The PDK used here is IHP SG13G2 with a modified .lib file: the timing, capacitance and power values were changed, while the .lef, .gds and wire RC files are unchanged. All results below are for the modified .lib, and differ from what the original PDK gives.

## src/rtl/serial_addsub_pkg.sv

```systemverilog
// Shared types and constants for the bit-serial adder/subtractor.
package serial_addsub_pkg;

  // Controller states: waiting, shifting bits through the cell, result valid.
  typedef enum logic [1:0] {
    IDLE = 2'd0,
    RUN  = 2'd1,
    DONE = 2'd2
  } sas_state_t;

  // Encoding of the a_ns operation-select input.
  localparam logic OP_ADD = 1'b1;
  localparam logic OP_SUB = 1'b0;

endpackage : serial_addsub_pkg

```

## src/rtl/fas.sv

```systemverilog
// One-bit full adder/subtractor cell.
//   a_ns = 1 : {cout, s} = a + b  + cin
//   a_ns = 0 : {cout, s} = a + ~b + cin
// Subtraction works as two's complement when the caller seeds cin with 1.
module fas
  import serial_addsub_pkg::*;
(
  input  logic a,
  input  logic b,
  input  logic cin,
  input  logic a_ns,
  output logic s,
  output logic cout
);

  logic b_eff;

  // Invert B for subtraction, then form a plain full-adder sum and majority carry.
  always_comb begin
    b_eff = (a_ns == OP_ADD) ? b : ~b;
    s     = a ^ b_eff ^ cin;
    cout  = (a & b_eff) | (a & cin) | (b_eff & cin);
  end

endmodule : fas

```

## src/rtl/serial_addsub.sv

```systemverilog
// Bit-serial N-bit adder/subtractor.
// Operands are latched on an accepted start, then one bit pair per clock is
// pushed LSB-first through a single fas cell. The sum bits enter the result
// register at the MSB and shift right, so after N edges the result is in
// place. cout and signed overflow are captured on the MSB edge, and done
// pulses for one cycle in the DONE state.
module serial_addsub
  import serial_addsub_pkg::*;
#(
  parameter int N = 8
) (
  input  logic         clk,
  input  logic         rst,
  input  logic         start,
  input  logic         a_ns,
  input  logic [N-1:0] a,
  input  logic [N-1:0] b,
  output logic         busy,
  output logic         done,
  output logic [N-1:0] result,
  output logic         cout,
  output logic         ovf
);

  localparam int              CW       = $clog2(N);
  localparam logic [CW-1:0]   CNT_LAST = CW'(N - 1);

  sas_state_t    state;
  sas_state_t    state_nxt;
  logic [CW-1:0] cnt;
  logic          carry_q;
  logic          op_q;
  logic [N-1:0]  a_sr;
  logic [N-1:0]  b_sr;
  logic          fas_s;
  logic          fas_cout;
  logic          accept;
  logic          last_bit;

  // A start is taken in IDLE or DONE; while RUN it is ignored so the
  // latched operands cannot be disturbed mid-operation.
  assign accept   = start && (state != RUN);
  assign last_bit = (state == RUN) && (cnt == CNT_LAST);

  assign busy = (state == RUN);
  assign done = (state == DONE);

  // The single arithmetic cell, fed from the shift-register LSBs.
  fas u_fas (
    .a    (a_sr[0]),
    .b    (b_sr[0]),
    .cin  (carry_q),
    .a_ns (op_q),
    .s    (fas_s),
    .cout (fas_cout)
  );

  // State register.
  // NOTE: clocked state uses non-blocking (<=) so every flop samples the
  // pre-edge values; blocking here would create order-dependent races.
  always_ff @(posedge clk) begin
    if (rst) begin
      state <= IDLE;
    end else begin
      state <= state_nxt;
    end
  end

  // Next-state logic; DONE accepts a new start for back-to-back operation.
  // NOTE: state_nxt gets a default before the case so no path leaves it
  // unassigned, which would otherwise infer a latch.
  always_comb begin
    state_nxt = state;
    unique case (state)
      IDLE:    if (start) state_nxt = RUN;
      RUN:     if (cnt == CNT_LAST) state_nxt = DONE;
      DONE:    state_nxt = start ? RUN : IDLE;
      default: state_nxt = IDLE;
    endcase
  end

  // Datapath: operand capture, bit-serial shift, carry chain and flags.
  always_ff @(posedge clk) begin
    if (rst) begin
      cnt     <= '0;
      carry_q <= 1'b0;
      op_q    <= 1'b0;
      a_sr    <= '0;
      b_sr    <= '0;
      result  <= '0;
      cout    <= 1'b0;
      ovf     <= 1'b0;
    end else if (accept) begin
      a_sr    <= a;
      b_sr    <= b;
      op_q    <= a_ns;
      // Subtract seeds the carry with 1 to complete the two's complement of B.
      carry_q <= ~a_ns;
      cnt     <= '0;
      result  <= '0;
    end else if (state == RUN) begin
      result  <= {fas_s, result[N-1:1]};
      carry_q <= fas_cout;
      a_sr    <= a_sr >> 1;
      b_sr    <= b_sr >> 1;
      if (last_bit) begin
        // Clear explicitly so non-power-of-two N also restarts at zero.
        cnt  <= '0;
        cout <= fas_cout;
        // Signed overflow: carry into the MSB differs from carry out of it.
        ovf  <= carry_q ^ fas_cout;
      end else begin
        cnt  <= cnt + CW'(1);
      end
    end
  end

endmodule : serial_addsub

```

## config.mk

```make
export PLATFORM = ihp-sg13g2
export DESIGN_NAME = serial_addsub
export DESIGN_NICKNAME = d
export VERILOG_FILES = /design/src/rtl/serial_addsub_pkg.sv /design/src/rtl/fas.sv /design/src/rtl/serial_addsub.sv
export SDC_FILE = /design/constraint.sdc
export NUM_CORES = 1
export LEC_CHECK = 0
export BUFFER_PORTS_ARGS = -buffer_cell sg13g2_buf_2
export CAP_MARGIN = 20
export CORE_MARGIN = 20
export CORE_UTILIZATION = 35
export CTS_CLUSTER_DIAMETER = 150
export DETAILED_ROUTE_END_ITERATION = 12
export LIB_FILES = /design/modified/sg13g2_stdcell_typ_1p20V_25C.lib
export PLACE_DENSITY = 0.53
export SETUP_SLACK_MARGIN = 0.15
export SLEW_MARGIN = 5
export SYNTH_ARGS = -nofsm -noshare
export SYNTH_HDL_FRONTEND = slang
export SYNTH_SLANG_ARGS = --single-unit
```

## constraint.sdc

```tcl
create_clock -name clk -period 2.2 [get_ports clk]
set_clock_uncertainty 0.1 [all_clocks]
set_input_delay 0.22 -clock clk [delete_from_list [all_inputs] [get_ports clk]]
set_output_delay 0.22 -clock clk [all_outputs]
set_load 0.02 [all_outputs]
```

## ihp-sg13g2_excerpts/config.mk

```make
# Some lines of ihp-sg13g2/config.mk
# The design's config.mk overrides what is set with ?=.
export DONT_USE_CELLS += \
sg13g2_lgcp_1 \
sg13g2_sighold \
sg13g2_slgcp_1 \
sg13g2_dfrbp_2
export MIN_ROUTING_LAYER    ?= Metal2
export MAX_ROUTING_LAYER    ?= Metal5
```

## ihp-sg13g2_excerpts/tech.lef

```lef
# Some lines of ihp-sg13g2/lef/sg13g2_tech.lef
LAYER Metal2
  TYPE ROUTING ;
  DIRECTION VERTICAL ;
  PITCH 0.48 ;
  WIDTH 0.20 ;
END Metal2
LAYER Metal3
  TYPE ROUTING ;
  DIRECTION HORIZONTAL ;
  PITCH 0.42 ;
  WIDTH 0.20 ;
END Metal3
LAYER Metal4
  TYPE ROUTING ;
  DIRECTION VERTICAL ;
  PITCH 0.48 ;
  WIDTH 0.20 ;
END Metal4
LAYER Metal5
  TYPE ROUTING ;
  DIRECTION HORIZONTAL ;
  PITCH 0.42 ;
  WIDTH 0.20 ;
END Metal5
# Some lines of ihp-sg13g2/lef/sg13g2_stdcell.lef
SITE CoreSite
  CLASS CORE ;
  SIZE 0.48 BY 3.78 ;
END CoreSite
```

## ihp-sg13g2_excerpts/setRC.tcl

```tcl
# Some lines of ihp-sg13g2/setRC.tcl
# Resistance in kohm and capacitance in pF, per um of wire. Final timing uses extracted values instead.
set_layer_rc -layer Metal2 -resistance 2.53519E-03 -capacitance 1.69121E-04
set_layer_rc -layer Metal3 -resistance 1.54329E-03 -capacitance 1.82832E-04
set_layer_rc -layer Metal4 -resistance 6.31424E-04 -capacitance 1.66454E-04
set_layer_rc -layer Metal5 -resistance 6.84051E-04 -capacitance 8.57431E-05
set_wire_rc -signal -resistance 2.07259E-03 -capacitance 1.73072E-04
set_wire_rc -clock -resistance 2.48603E-03 -capacitance 1.44812E-04
```

## ihp-sg13g2_excerpts/modified/cells.lib

```liberty
/* Modified .lib (not the original IHP SG13G2 values) */
/* Excerpt of the modified library that the flow read. It holds, for a selection of cell families,
   the type with the most total area after synthesis. Some cells of the worst setup path after
   synthesis are included. Some of that path's arcs have their delay table, with only the index
   points near the path's slews and loads. Of an arc's conditions, only those that set its delay on
   the path are kept. Further tables are examples, with their first few index points only. Other
   cells, attributes and tables are omitted. */
/* /design/modified/sg13g2_stdcell_typ_1p20V_25C.lib (modified) */
library (sg13g2_stdcell_typ_1p20V_25C) {
  delay_model : table_lookup;
  capacitive_load_unit (1,pf);
  leakage_power_unit : "1pW";
  time_unit : "1ns";
  voltage_unit : "1V";
  nom_voltage : 1.2;
  power_lut_template (POWER_7x7ds1) {
    variable_1 : input_transition_time;
    variable_2 : total_output_net_capacitance;
  }
  lu_table_template (TIMING_DELAY_7x7ds1) {
    variable_1 : input_net_transition;
    variable_2 : total_output_net_capacitance;
  }
  power_lut_template (passive_POWER_7x1ds1) {
    variable_1 : input_transition_time;
  }
  cell (sg13g2_a21oi_1) {
    area : 9.072;
    cell_leakage_power : 80.1339;
    pin (Y) {
      direction : "output";
      function : "!((A1*A2)+B1)";
      timing () {
        related_pin : "A1";
        timing_sense : negative_unate;
        timing_type : combinational;
        cell_rise (TIMING_DELAY_7x7ds1) {
          index_1 ("0.0186, 0.0966, 0.174");
          index_2 ("0.001, 0.0234");
          values ( \
            "0.0525394, 0.200147", \
            "0.0813655, 0.236501", \
            "0.097145, 0.267066" \
          );
        }
      }
    }
    pin (A1) {
      direction : "input";
      capacitance : 0.00325503;
    }
    pin (A2) {
      direction : "input";
      capacitance : 0.00329345;
    }
    pin (B1) {
      direction : "input";
      capacitance : 0.00310855;
    }
  }
  cell (sg13g2_and3_1) {
    area : 12.7008;
    cell_leakage_power : 76.2642;
    pin (X) {
      direction : "output";
      function : "(A*B*C)";
      timing () {
        related_pin : "A";
        timing_sense : positive_unate;
        timing_type : combinational;
        cell_rise (TIMING_DELAY_7x7ds1) {
          index_1 ("0.0186, 0.0966");
          index_2 ("0.001, 0.0234");
          values ( \
            "0.106981, 0.196955", \
            "0.144823, 0.235403" \
          );
        }
      }
    }
    pin (A) {
      direction : "input";
      capacitance : 0.00271322;
    }
    pin (B) {
      direction : "input";
      capacitance : 0.00269042;
    }
    pin (C) {
      direction : "input";
      capacitance : 0.00269905;
    }
  }
  cell (sg13g2_buf_8) {
    area : 23.5872;
    cell_leakage_power : 374.053;
    pin (X) {
      direction : "output";
      function : "A";
      timing () {
        related_pin : "A";
        timing_sense : positive_unate;
        timing_type : combinational;
        cell_rise (TIMING_DELAY_7x7ds1) {
          index_1 ("0.0186, 0.0966");
          index_2 ("0.001, 0.1872, 0.312");
          values ( \
            "0.06034, 0.139008, 0.186384", \
            "0.101173, 0.181111, 0.228326" \
          );
        }
      }
    }
    pin (A) {
      direction : "input";
      capacitance : 0.0114781;
    }
  }
  cell (sg13g2_dfrbpq_1) {
    area : 48.9888;
    cell_leakage_power : 347.151;
    pin (Q) {
      direction : "output";
      function : "IQ";
      timing () {
        related_pin : "CLK";
        timing_sense : non_unate;
        timing_type : rising_edge;
        cell_rise (TIMING_DELAY_7x7ds1) {
          index_1 ("0.0186, 0.0966");
          index_2 ("0.001, 0.0234");
          values ( \
            "0.184448, 0.261436", \
            "0.228782, 0.306448" \
          );
        }
      }
    }
    pin (CLK) {
      direction : "input";
      capacitance : 0.00243732;
      internal_power () {
        rise_power (passive_POWER_7x1ds1) {
          index_1 ("0.0186, 0.0966, 0.174");
          values ( \
            "0.00950025, 0.00916803, 0.00919073" \
          );
        }
      }
    }
    pin (D) {
      direction : "input";
      capacitance : 0.00124927;
    }
    pin (RESET_B) {
      direction : "input";
      capacitance : 0.00447626;
    }
    ff (IQ,IQN) {
      clear : "RESET_B'";
      clocked_on : "CLK";
      next_state : "D";
    }
  }
  cell (sg13g2_inv_8) {
    area : 18.144;
    cell_leakage_power : 277.092;
    pin (Y) {
      direction : "output";
      function : "!(A)";
      timing () {
        related_pin : "A";
        timing_sense : negative_unate;
        timing_type : combinational;
        cell_rise (TIMING_DELAY_7x7ds1) {
          index_1 ("0.0186, 0.0966");
          index_2 ("0.001, 0.1872");
          values ( \
            "0.0212312, 0.110016", \
            "0.0390645, 0.16512" \
          );
        }
      }
    }
    pin (A) {
      direction : "input";
      capacitance : 0.0303084;
    }
  }
  cell (sg13g2_mux2_1) {
    area : 18.144;
    cell_leakage_power : 128.096;
    pin (X) {
      direction : "output";
      function : "(!S*A0)+(S*A1)";
      timing () {
        related_pin : "A0";
        timing_sense : positive_unate;
        timing_type : combinational;
        cell_rise (TIMING_DELAY_7x7ds1) {
          index_1 ("0.0186, 0.0966, 0.174");
          index_2 ("0.001, 0.0234");
          values ( \
            "0.0715415, 0.135491", \
            "0.103701, 0.167952", \
            "0.125585, 0.190644" \
          );
        }
      }
      internal_power () {
        related_pin : "S";
        rise_power (POWER_7x7ds1) {
          index_1 ("0.0186, 0.0966, 0.174");
          index_2 ("0.001, 0.0234, 0.039");
          values ( \
            "0.00943984, 0.00983566, 0.00986426", \
            "0.00934485, 0.0097206, 0.00978134", \
            "0.0093124, 0.00961452, 0.00967858" \
          );
        }
      }
    }
    pin (A0) {
      direction : "input";
      capacitance : 0.00283616;
    }
    pin (A1) {
      direction : "input";
      capacitance : 0.0029423;
    }
    pin (S) {
      direction : "input";
      capacitance : 0.00515132;
    }
  }
  cell (sg13g2_nand2_1) {
    area : 7.2576;
    cell_leakage_power : 55.247;
    pin (Y) {
      direction : "output";
      function : "!(A*B)";
    }
    pin (A) {
      direction : "input";
      capacitance : 0.00317452;
    }
    pin (B) {
      direction : "input";
      capacitance : 0.00327593;
    }
  }
  cell (sg13g2_nand3_1) {
    area : 9.072;
    pin (Y) {
      direction : "output";
      function : "!(A*B*C)";
      timing () {
        related_pin : "C";
        timing_sense : negative_unate;
        timing_type : combinational;
        cell_fall (TIMING_DELAY_7x7ds1) {
          index_1 ("0.0186, 0.0966");
          index_2 ("0.001, 0.0234");
          values ( \
            "0.0445779, 0.15016", \
            "0.0646565, 0.174535" \
          );
        }
      }
    }
    pin (A) {
      direction : "input";
      capacitance : 0.00316775;
    }
    pin (B) {
      direction : "input";
      capacitance : 0.00331044;
    }
    pin (C) {
      direction : "input";
      capacitance : 0.00327709;
    }
  }
  cell (sg13g2_nor2_1) {
    area : 7.2576;
    cell_leakage_power : 35.6571;
    pin (Y) {
      direction : "output";
      function : "!(A+B)";
      timing () {
        related_pin : "B";
        timing_sense : negative_unate;
        timing_type : combinational;
        cell_rise (TIMING_DELAY_7x7ds1) {
          index_1 ("0.0186, 0.0966");
          index_2 ("0.001, 0.0234, 0.039");
          values ( \
            "0.0248106, 0.117519, 0.180584", \
            "0.0408228, 0.142232, 0.205367" \
          );
        }
      }
      internal_power () {
        related_pin : "B";
        rise_power (POWER_7x7ds1) {
          index_1 ("0.0186, 0.0966");
          index_2 ("0.001, 0.0234, 0.039");
          values ( \
            "0.00133116, 0.00158014, 0.00158163", \
            "0.00128145, 0.00142919, 0.00145036" \
          );
        }
      }
    }
    pin (A) {
      direction : "input";
      capacitance : 0.00349678;
    }
    pin (B) {
      direction : "input";
      capacitance : 0.00335692;
    }
  }
  cell (sg13g2_o21ai_1) {
    area : 9.072;
    cell_leakage_power : 55.7216;
    pin (Y) {
      direction : "output";
      function : "!((A1+A2)*B1)";
      timing () {
        related_pin : "A1";
        timing_sense : negative_unate;
        timing_type : combinational;
        cell_rise (TIMING_DELAY_7x7ds1) {
          index_1 ("0.0186, 0.0966, 0.174");
          index_2 ("0.001, 0.0234, 0.039");
          values ( \
            "0.0481259, 0.161011, 0.238308", \
            "0.0686508, 0.184343, 0.261844", \
            "0.0819965, 0.204311, 0.282095" \
          );
        }
      }
    }
    pin (A1) {
      direction : "input";
      capacitance : 0.00354013;
    }
    pin (A2) {
      direction : "input";
      capacitance : 0.00350763;
    }
    pin (B1) {
      direction : "input";
      capacitance : 0.00337011;
    }
  }
  cell (sg13g2_or2_1) {
    area : 9.072;
    cell_leakage_power : 60.8944;
    pin (X) {
      direction : "output";
      function : "(A+B)";
      timing () {
        related_pin : "A";
        timing_sense : positive_unate;
        timing_type : combinational;
        cell_rise (TIMING_DELAY_7x7ds1) {
          index_1 ("0.0186, 0.0966, 0.174");
          index_2 ("0.001, 0.0234");
          values ( \
            "0.0698947, 0.151703", \
            "0.115978, 0.198435", \
            "0.145696, 0.229231" \
          );
        }
      }
    }
    pin (A) {
      direction : "input";
      capacitance : 0.00254281;
    }
    pin (B) {
      direction : "input";
      capacitance : 0.00236603;
    }
  }
  cell (sg13g2_tiehi) {
    area : 7.2576;
    cell_leakage_power : 31.3557;
    pin (L_HI) {
      direction : "output";
      function : "1";
    }
  }
  cell (sg13g2_xnor2_1) {
    area : 14.5152;
    cell_leakage_power : 105.174;
    pin (Y) {
      direction : "output";
      function : "!(A^B)";
    }
    pin (A) {
      direction : "input";
      capacitance : 0.00562179;
    }
    pin (B) {
      direction : "input";
      capacitance : 0.00508831;
    }
  }
  cell (sg13g2_xor2_1) {
    area : 14.5152;
    pin (X) {
      direction : "output";
      function : "(A^B)";
      timing () {
        related_pin : "B";
        timing_sense : positive_unate;
        timing_type : combinational;
        when : "!A";
        cell_fall (TIMING_DELAY_7x7ds1) {
          index_1 ("0.0186, 0.0966");
          index_2 ("0.001, 0.0234, 0.039");
          values ( \
            "0.106873, 0.187276, 0.233728", \
            "0.148075, 0.230385, 0.277234" \
          );
        }
      }
    }
    pin (A) {
      direction : "input";
      capacitance : 0.00574527;
    }
    pin (B) {
      direction : "input";
      capacitance : 0.00513561;
    }
  }
}
```

(results with the modified .lib)
Word level (Yosys, flattened, before mapping)
Cells that the tools add are included.
- mux-type cells: 12
- bitwise logic cells: 11
- reduce and logical (&&, ||, !) cells: 7
- equality and inequality tests: 6
- add/subtract/negate cells: 1
- operators with widths (kind ; count):
    $mux 8 ; 4
    $pmux 2 s3 ; 1
    $mux 1 ; 4
    $mux 2 ; 2
    $ne 2x1->1 const B ; 2
    $add 3x1->3 const B ; 1
    $and 1x1->1 ; 3
    $eq 3x3->1 const B ; 1
    $mux 3 ; 1
    $not 1->1 ; 3
    $reduce_and 3->1 ; 1
    $xor 1x1->1 ; 3
    $eq 2x1->1 const B ; 1
    $eq 2x2->1 const B ; 1
    $logic_and 1x1->1 ; 2
    $logic_not 2->1 ; 1
    $ne 2x2->1 const B ; 1
    $or 1x1->1 ; 2
    $reduce_and 2->1 ; 1
    $reduce_bool 2->1 ; 1
    $reduce_or 2->1 ; 1
- word-level logic and storage cells: 46
- output and inout bits: 12
- bits of input ports: 20
- flip-flop bits (word level): 33

Longest topological paths before layout
- word-level depth: 7
- gate-level depth with buffers: 7
- mapped depth without buffers: 5

By module
From an unflattened synthesis, not the netlist that was laid out.
- cells, all modules: 172
- area, all modules: 3008.2 µm²
- modules (own cells, without submodules) (module ; seq. area each (µm²) ; cells each ; area each (µm²) ; times used):
    serial_addsub ; 1616.6 ; 166 ; 2941.1 ; 1
    fas ; 0.0 ; 6 ; 67.1 ; 1

Worst setup path after synthesis
Ideal clock, no wire load.
- kind: register -> register
- start point: register state[0]
- end point: register cnt[2]
- path slack: 1234 ps
- required time: 1961 ps
- arrival time: 727 ps
- clock period less this slack: 966 ps
- path buffers: 2
- library setup time: 139 ps
- cell stages (with the launch flop): 8
- cells stage by stage: dfrbpq_1 -> nand2b_2 -> buf_8 -> inv_8 -> buf_8 -> nand3_1 -> xor2_1 -> nor2_1
- longest elaborated chain between the ends: 3
- elaborated cells on any way between the ends: 6
- classes of those cells: eq/ne (2); mux (1); reduce/logical (3)
- RTL lines (what ; line ; source):
    from (decl) ; serial_addsub.sv:28 ; sas_state_t state;
    from (signal assigned) ; serial_addsub.sv:65 ; state <= state_nxt;
    $eq 2x1->1 or $ne 2x1->1 (tied branches) ; serial_addsub.sv:43, serial_addsub.sv:101, serial_addsub.sv:42 ;
    $logic_and 1x1->1, on equally long branches ; serial_addsub.sv:43, serial_addsub.sv:42 ;
    $mux 3 or $reduce_or 2->1 (tied branches) ; n/a ;
    to (signal assigned) ; serial_addsub.sv:113 ; cnt <= cnt + CW'(1);
    to (decl) ; serial_addsub.sv:30 ; logic [CW-1:0] cnt;
Parallel ways exist; a longest one is shown, timed or not.
A chain may end at the register's enable or synchronous reset.

Worst setup path after layout
- start point: register state[0]
- end point: output port busy
- longest elaborated chain between the ends: 1
- RTL lines (what ; line ; source):
    $eq 2x1->1 ; serial_addsub.sv:45 ; assign busy = (state == RUN);
    to (decl) ; serial_addsub.sv:18 ; output logic busy,
Every way passes these cells.

Use of the excerpt's cells after synthesis
- instances and area (cell type ; count ; area of all instances (µm²)):
    dfrbpq_1 ; 33 ; 1616.6
    nor2_1 ; 35 ; 254.0
    mux2_1 ; 13 ; 235.9
    nand2_1 ; 19 ; 137.9
    a21oi_1 ; 11 ; 99.8
    xnor2_1 ; 4 ; 58.1
    buf_8 ; 2 ; 47.2
    xor2_1 ; 2 ; 29.0
    nand3_1 ; 3 ; 27.2
    inv_8 ; 1 ; 18.1
    or2_1 ; 2 ; 18.1
    and3_1 ; 1 ; 12.7
    o21ai_1 ; 1 ; 9.1
    tiehi ; 1 ; 7.3
    other types (13) ; 45 ; 426.3
    total ; 173 ; 2997.4

Slew, load and delay along the worst setup path after synthesis
Ideal clock, no wire load.
- kind: register -> register
- clock arrival at the launching flip-flop: 0.0000 ns
- arcs (cell type ; timing arc ; transitions ; input transition (ns) ; fanout ; load (pF) ; arc delay (ns) ; output arrival (ns)):
    dfrbpq_1 ; CLK to Q ; rise to rise ; 0.0000 ; 3 ; 0.0137 ; 0.2173 ; 0.2173
    nand2b_2 ; B to Y ; rise to fall ; 0.0776 ; 1 ; 0.0113 ; 0.0544 ; 0.2717
    buf_8 ; A to X ; fall to fall ; 0.0435 ; 10 ; 0.0573 ; 0.1024 ; 0.3741
    inv_8 ; A to Y ; fall to rise ; 0.0404 ; 2 ; 0.0152 ; 0.0338 ; 0.4079
    buf_8 ; A to X ; rise to rise ; 0.0253 ; 10 ; 0.0374 ; 0.0792 ; 0.4871
    nand3_1 ; C to Y ; rise to fall ; 0.0348 ; 1 ; 0.0050 ; 0.0680 ; 0.5552
    xor2_1 ; B to X ; fall to fall ; 0.0597 ; 1 ; 0.0033 ; 0.1369 ; 0.6920
    nor2_1 ; B to Y ; fall to rise ; 0.0627 ; 1 ; 0.0012 ; 0.0349 ; 0.7269
- arrival time: 0.7269 ns
- required time: 1.9608 ns
- path slack: 1.2339 ns

(results with the modified .lib)
==> flow_summary.yaml <==
outcome:
  status: "finished, final reports clean"
routing:
  drtAntennaViolNets: 0
  drt-wirelength-per-cell_um: 19.9
  wirelength_um: 5080
  drc: 0
  drt_pass1_iterations: 3
  first_iter_violations: 48
  routed_via_density: 4.90
  dr_wl_metal4_um: 34
  routed-wl-metal3_um: 2240
  vias: 1249
  metal2_length_um: 2800
floorplan:
  die_h_um: 133
  die_width_um: 133
  dieArea_sq_um: 17600
  nWellTaps: 0
  start_util: 0.374
  io_pins: 32
  coreArea_sq_um: 8010
  rows: 23
clock_network:
  tritoncts: "done"
  cts-root-buf: "buf_4"
  path_clk_slew_ps: 40
  cts-hold-fix-buffers: 0
  cts_inserted_buffers: 9
  ctsHtreeMaxLevel: 3
  clock_latency_ps: 260
  cts_resized: 0
  post-cts-setup-buffer-count: 0
  clock-sinks: 33
  clockBufferDepth: 2
logic_synthesis:
  synth-simple-area-share: 0.240
  synth_area_sq_um: 3000
  ys_seq_elements: 33
  synth_xor_area_frac: 0.0291
  synth_compound_area_frac: 0.0490
  yosysTopAreaCell: "dfrbpq_1"
  synth.mux.area_fraction: 0.0854
  avgSynthCellArea_sq_um: 17.3
  ys_seq_area_frac: 0.539
  syn_inst: 173
  synth_comb_area_leader: "simple AND/OR/NAND/NOR gates"
  synth_area_leaders: "dfrbpq_1 54%, nor2_1 8.5%, mux2_1 7.9%"
  yosysTopAreaCellShare: 0.539
  synth_warnings: 1
  synthFlopType: "dfrbpq_1"
  synth.distinct_cells: 27
timing:
  tightest_slew_ps: 264
  slew_headroom: 0.895
  post-route-period-util: 0.636
  rsz0062_at_grt: "no"
  setup_viol: 0
  fin_crit_ps: 1400
  fmax_ghz: 0.714
  finalSetupTns_ps: 0
  finalHoldViolCount: 0
  drv_fanout: 0
  maxSlewViolCount: 0
power_and_ir_drop:
  peakVddDrop_uv: 1920
  power_density_nw_per_um2: 330
  power_w: 0.00121
  p_leak_nw: 153
critical_path:
  start_kind: "flop"
  cp_slowest_cell: "dfrbpq_1"
  crit_arrival_ps: 1080
  endpoint_kind: "primary output"
  crit_type: "reg -> out"
  cp_num_buf_inv: 3
  required_ps: 1880
  worstPathMaxFanout: 8
  max_stage_delay_ps: 260
  path_cells: "nand2b_2, inv_8, buf_1, buf_2"
  crit_family: "buffers and inverters"
grt:
  grt_max_degree: 9
  grt_pass1_vias: 1344
  track_usage: 0.0438
  grt_antenna_before_repair: 0
  overflow: 0
  grt_pass1_wl_um: 8250
worst_hold_path:
  hp-class: "in -> reg"
finish:
  layout_commonest_cell: "nor2_1"
  syn_to_final_growth_pct: 22.2
  drive_gt1_frac: 0.173
  utilization: 0.457
  antennaDiodeCount: 0
  layout_common_cells: "35 x nor2_1, 33 x dfrbpq_1, 33 x tiehi, 31 x buf_2"
  nFillCells: 516
  fin_nets: 270
placement:
  place.detailed.hpwl_um: 3900
  port_buffers: 31
  gp_congestion: 0.487
run:
  cap_violations: 0
==> kinds of logic (layout without fill, tap and decap cells) <==
kind of cell / count (synthesis) / after routing
AO/OA/AOI/OAI: 15 / 15
XOR/XNOR: 6 / 6
buffers and inverters: 15 / 65
flip-flops: 33 / 33
multiplexers: 14 / 14
other: 1 / 33
AND/OR/NAND/NOR: 89 / 89
==> layer usage <==
| layer | global-route usage | share of wire |
|---|---|---|
| Metal2 | 0.113 | 0.55 |
| Metal3 | 0.0675 | 0.44 |
| Metal4 | 0.000269 | 0.0067 |
| Metal5 | 0 | 0 |
==> worst register-to-register path: stages, from the launching register on <==
cell      delay (ps)
dfrbpq_1         220
nand2b_2         140
buf_1            220
buf_1            240
nand2_1           70
a21oi_1           90
==> Yosys cell counts (2+ instances only) <==
cell type,n
buf_8,2
a21oi_1,11
nor2b_1,5
nand2_1,19
xor2_1,2
mux2_1,13
dfrbpq_1,33
buf_4,2
xnor2_1,4
buf_2,2
or2_1,2
nor3_1,21
nor2_1,35
inv_1,3
buf_1,5
nand3_1,3
==> cell type report <==
type,count,area [sq um],area share
Multi-Input combinational cell,124,1210,0.330
Inverter,4,34.5,0.00941
Timing Repair Buffer,45,383,0.105
Clock buffer,16,181,0.0495
Tie cell,33,240,0.0654
Sequential cell,33,1620,0.441
==> stage by stage <==
stage               hold slack [ps]  std cells  instance area, sq um  setup WS [ps]
floorplan                       177        205                  3230           1230
global placement                202        239                  3480            962
detailed placement              205        239                  3480            944
CTS                            37.3        255                  3660            755
global route                   49.9        255                  3660            688
finish                         50.3        255                  3660            800
==> power breakdown <==
group / internal, W / switching, W / total, W
sequential: 0.000730 / 0.0000138 / 0.000744
clock: 0.000199 / 0.000151 / 0.000350
combinational: 0.0000485 / 0.0000669 / 0.000115
total: 0.000978 / 0.000232 / 0.00121
==> final timing paths <==
path                          from                      to  slack [ps]  cells after the start
min                           a_ns       op_q$_SDFFE_PP0P_          50                      3
min reg2reg       ovf$_SDFFE_PP0P_        ovf$_SDFFE_PP0P_         220                      2
max reg2reg  state[1]$_SDFFE_PP0P_  result[6]$_SDFFE_PP0P_         970                      5
max          state[0]$_SDFFE_PP0P_                    busy         800                      4
==> flip-flops by register name (all words and copies together), names as in the netlist <==
signal   count
a_sr         8
b_sr         8
result       8
cnt          3
state        2
carry_q      1
cout         1
op_q         1
ovf          1
(Power assumes the default switching activity.)
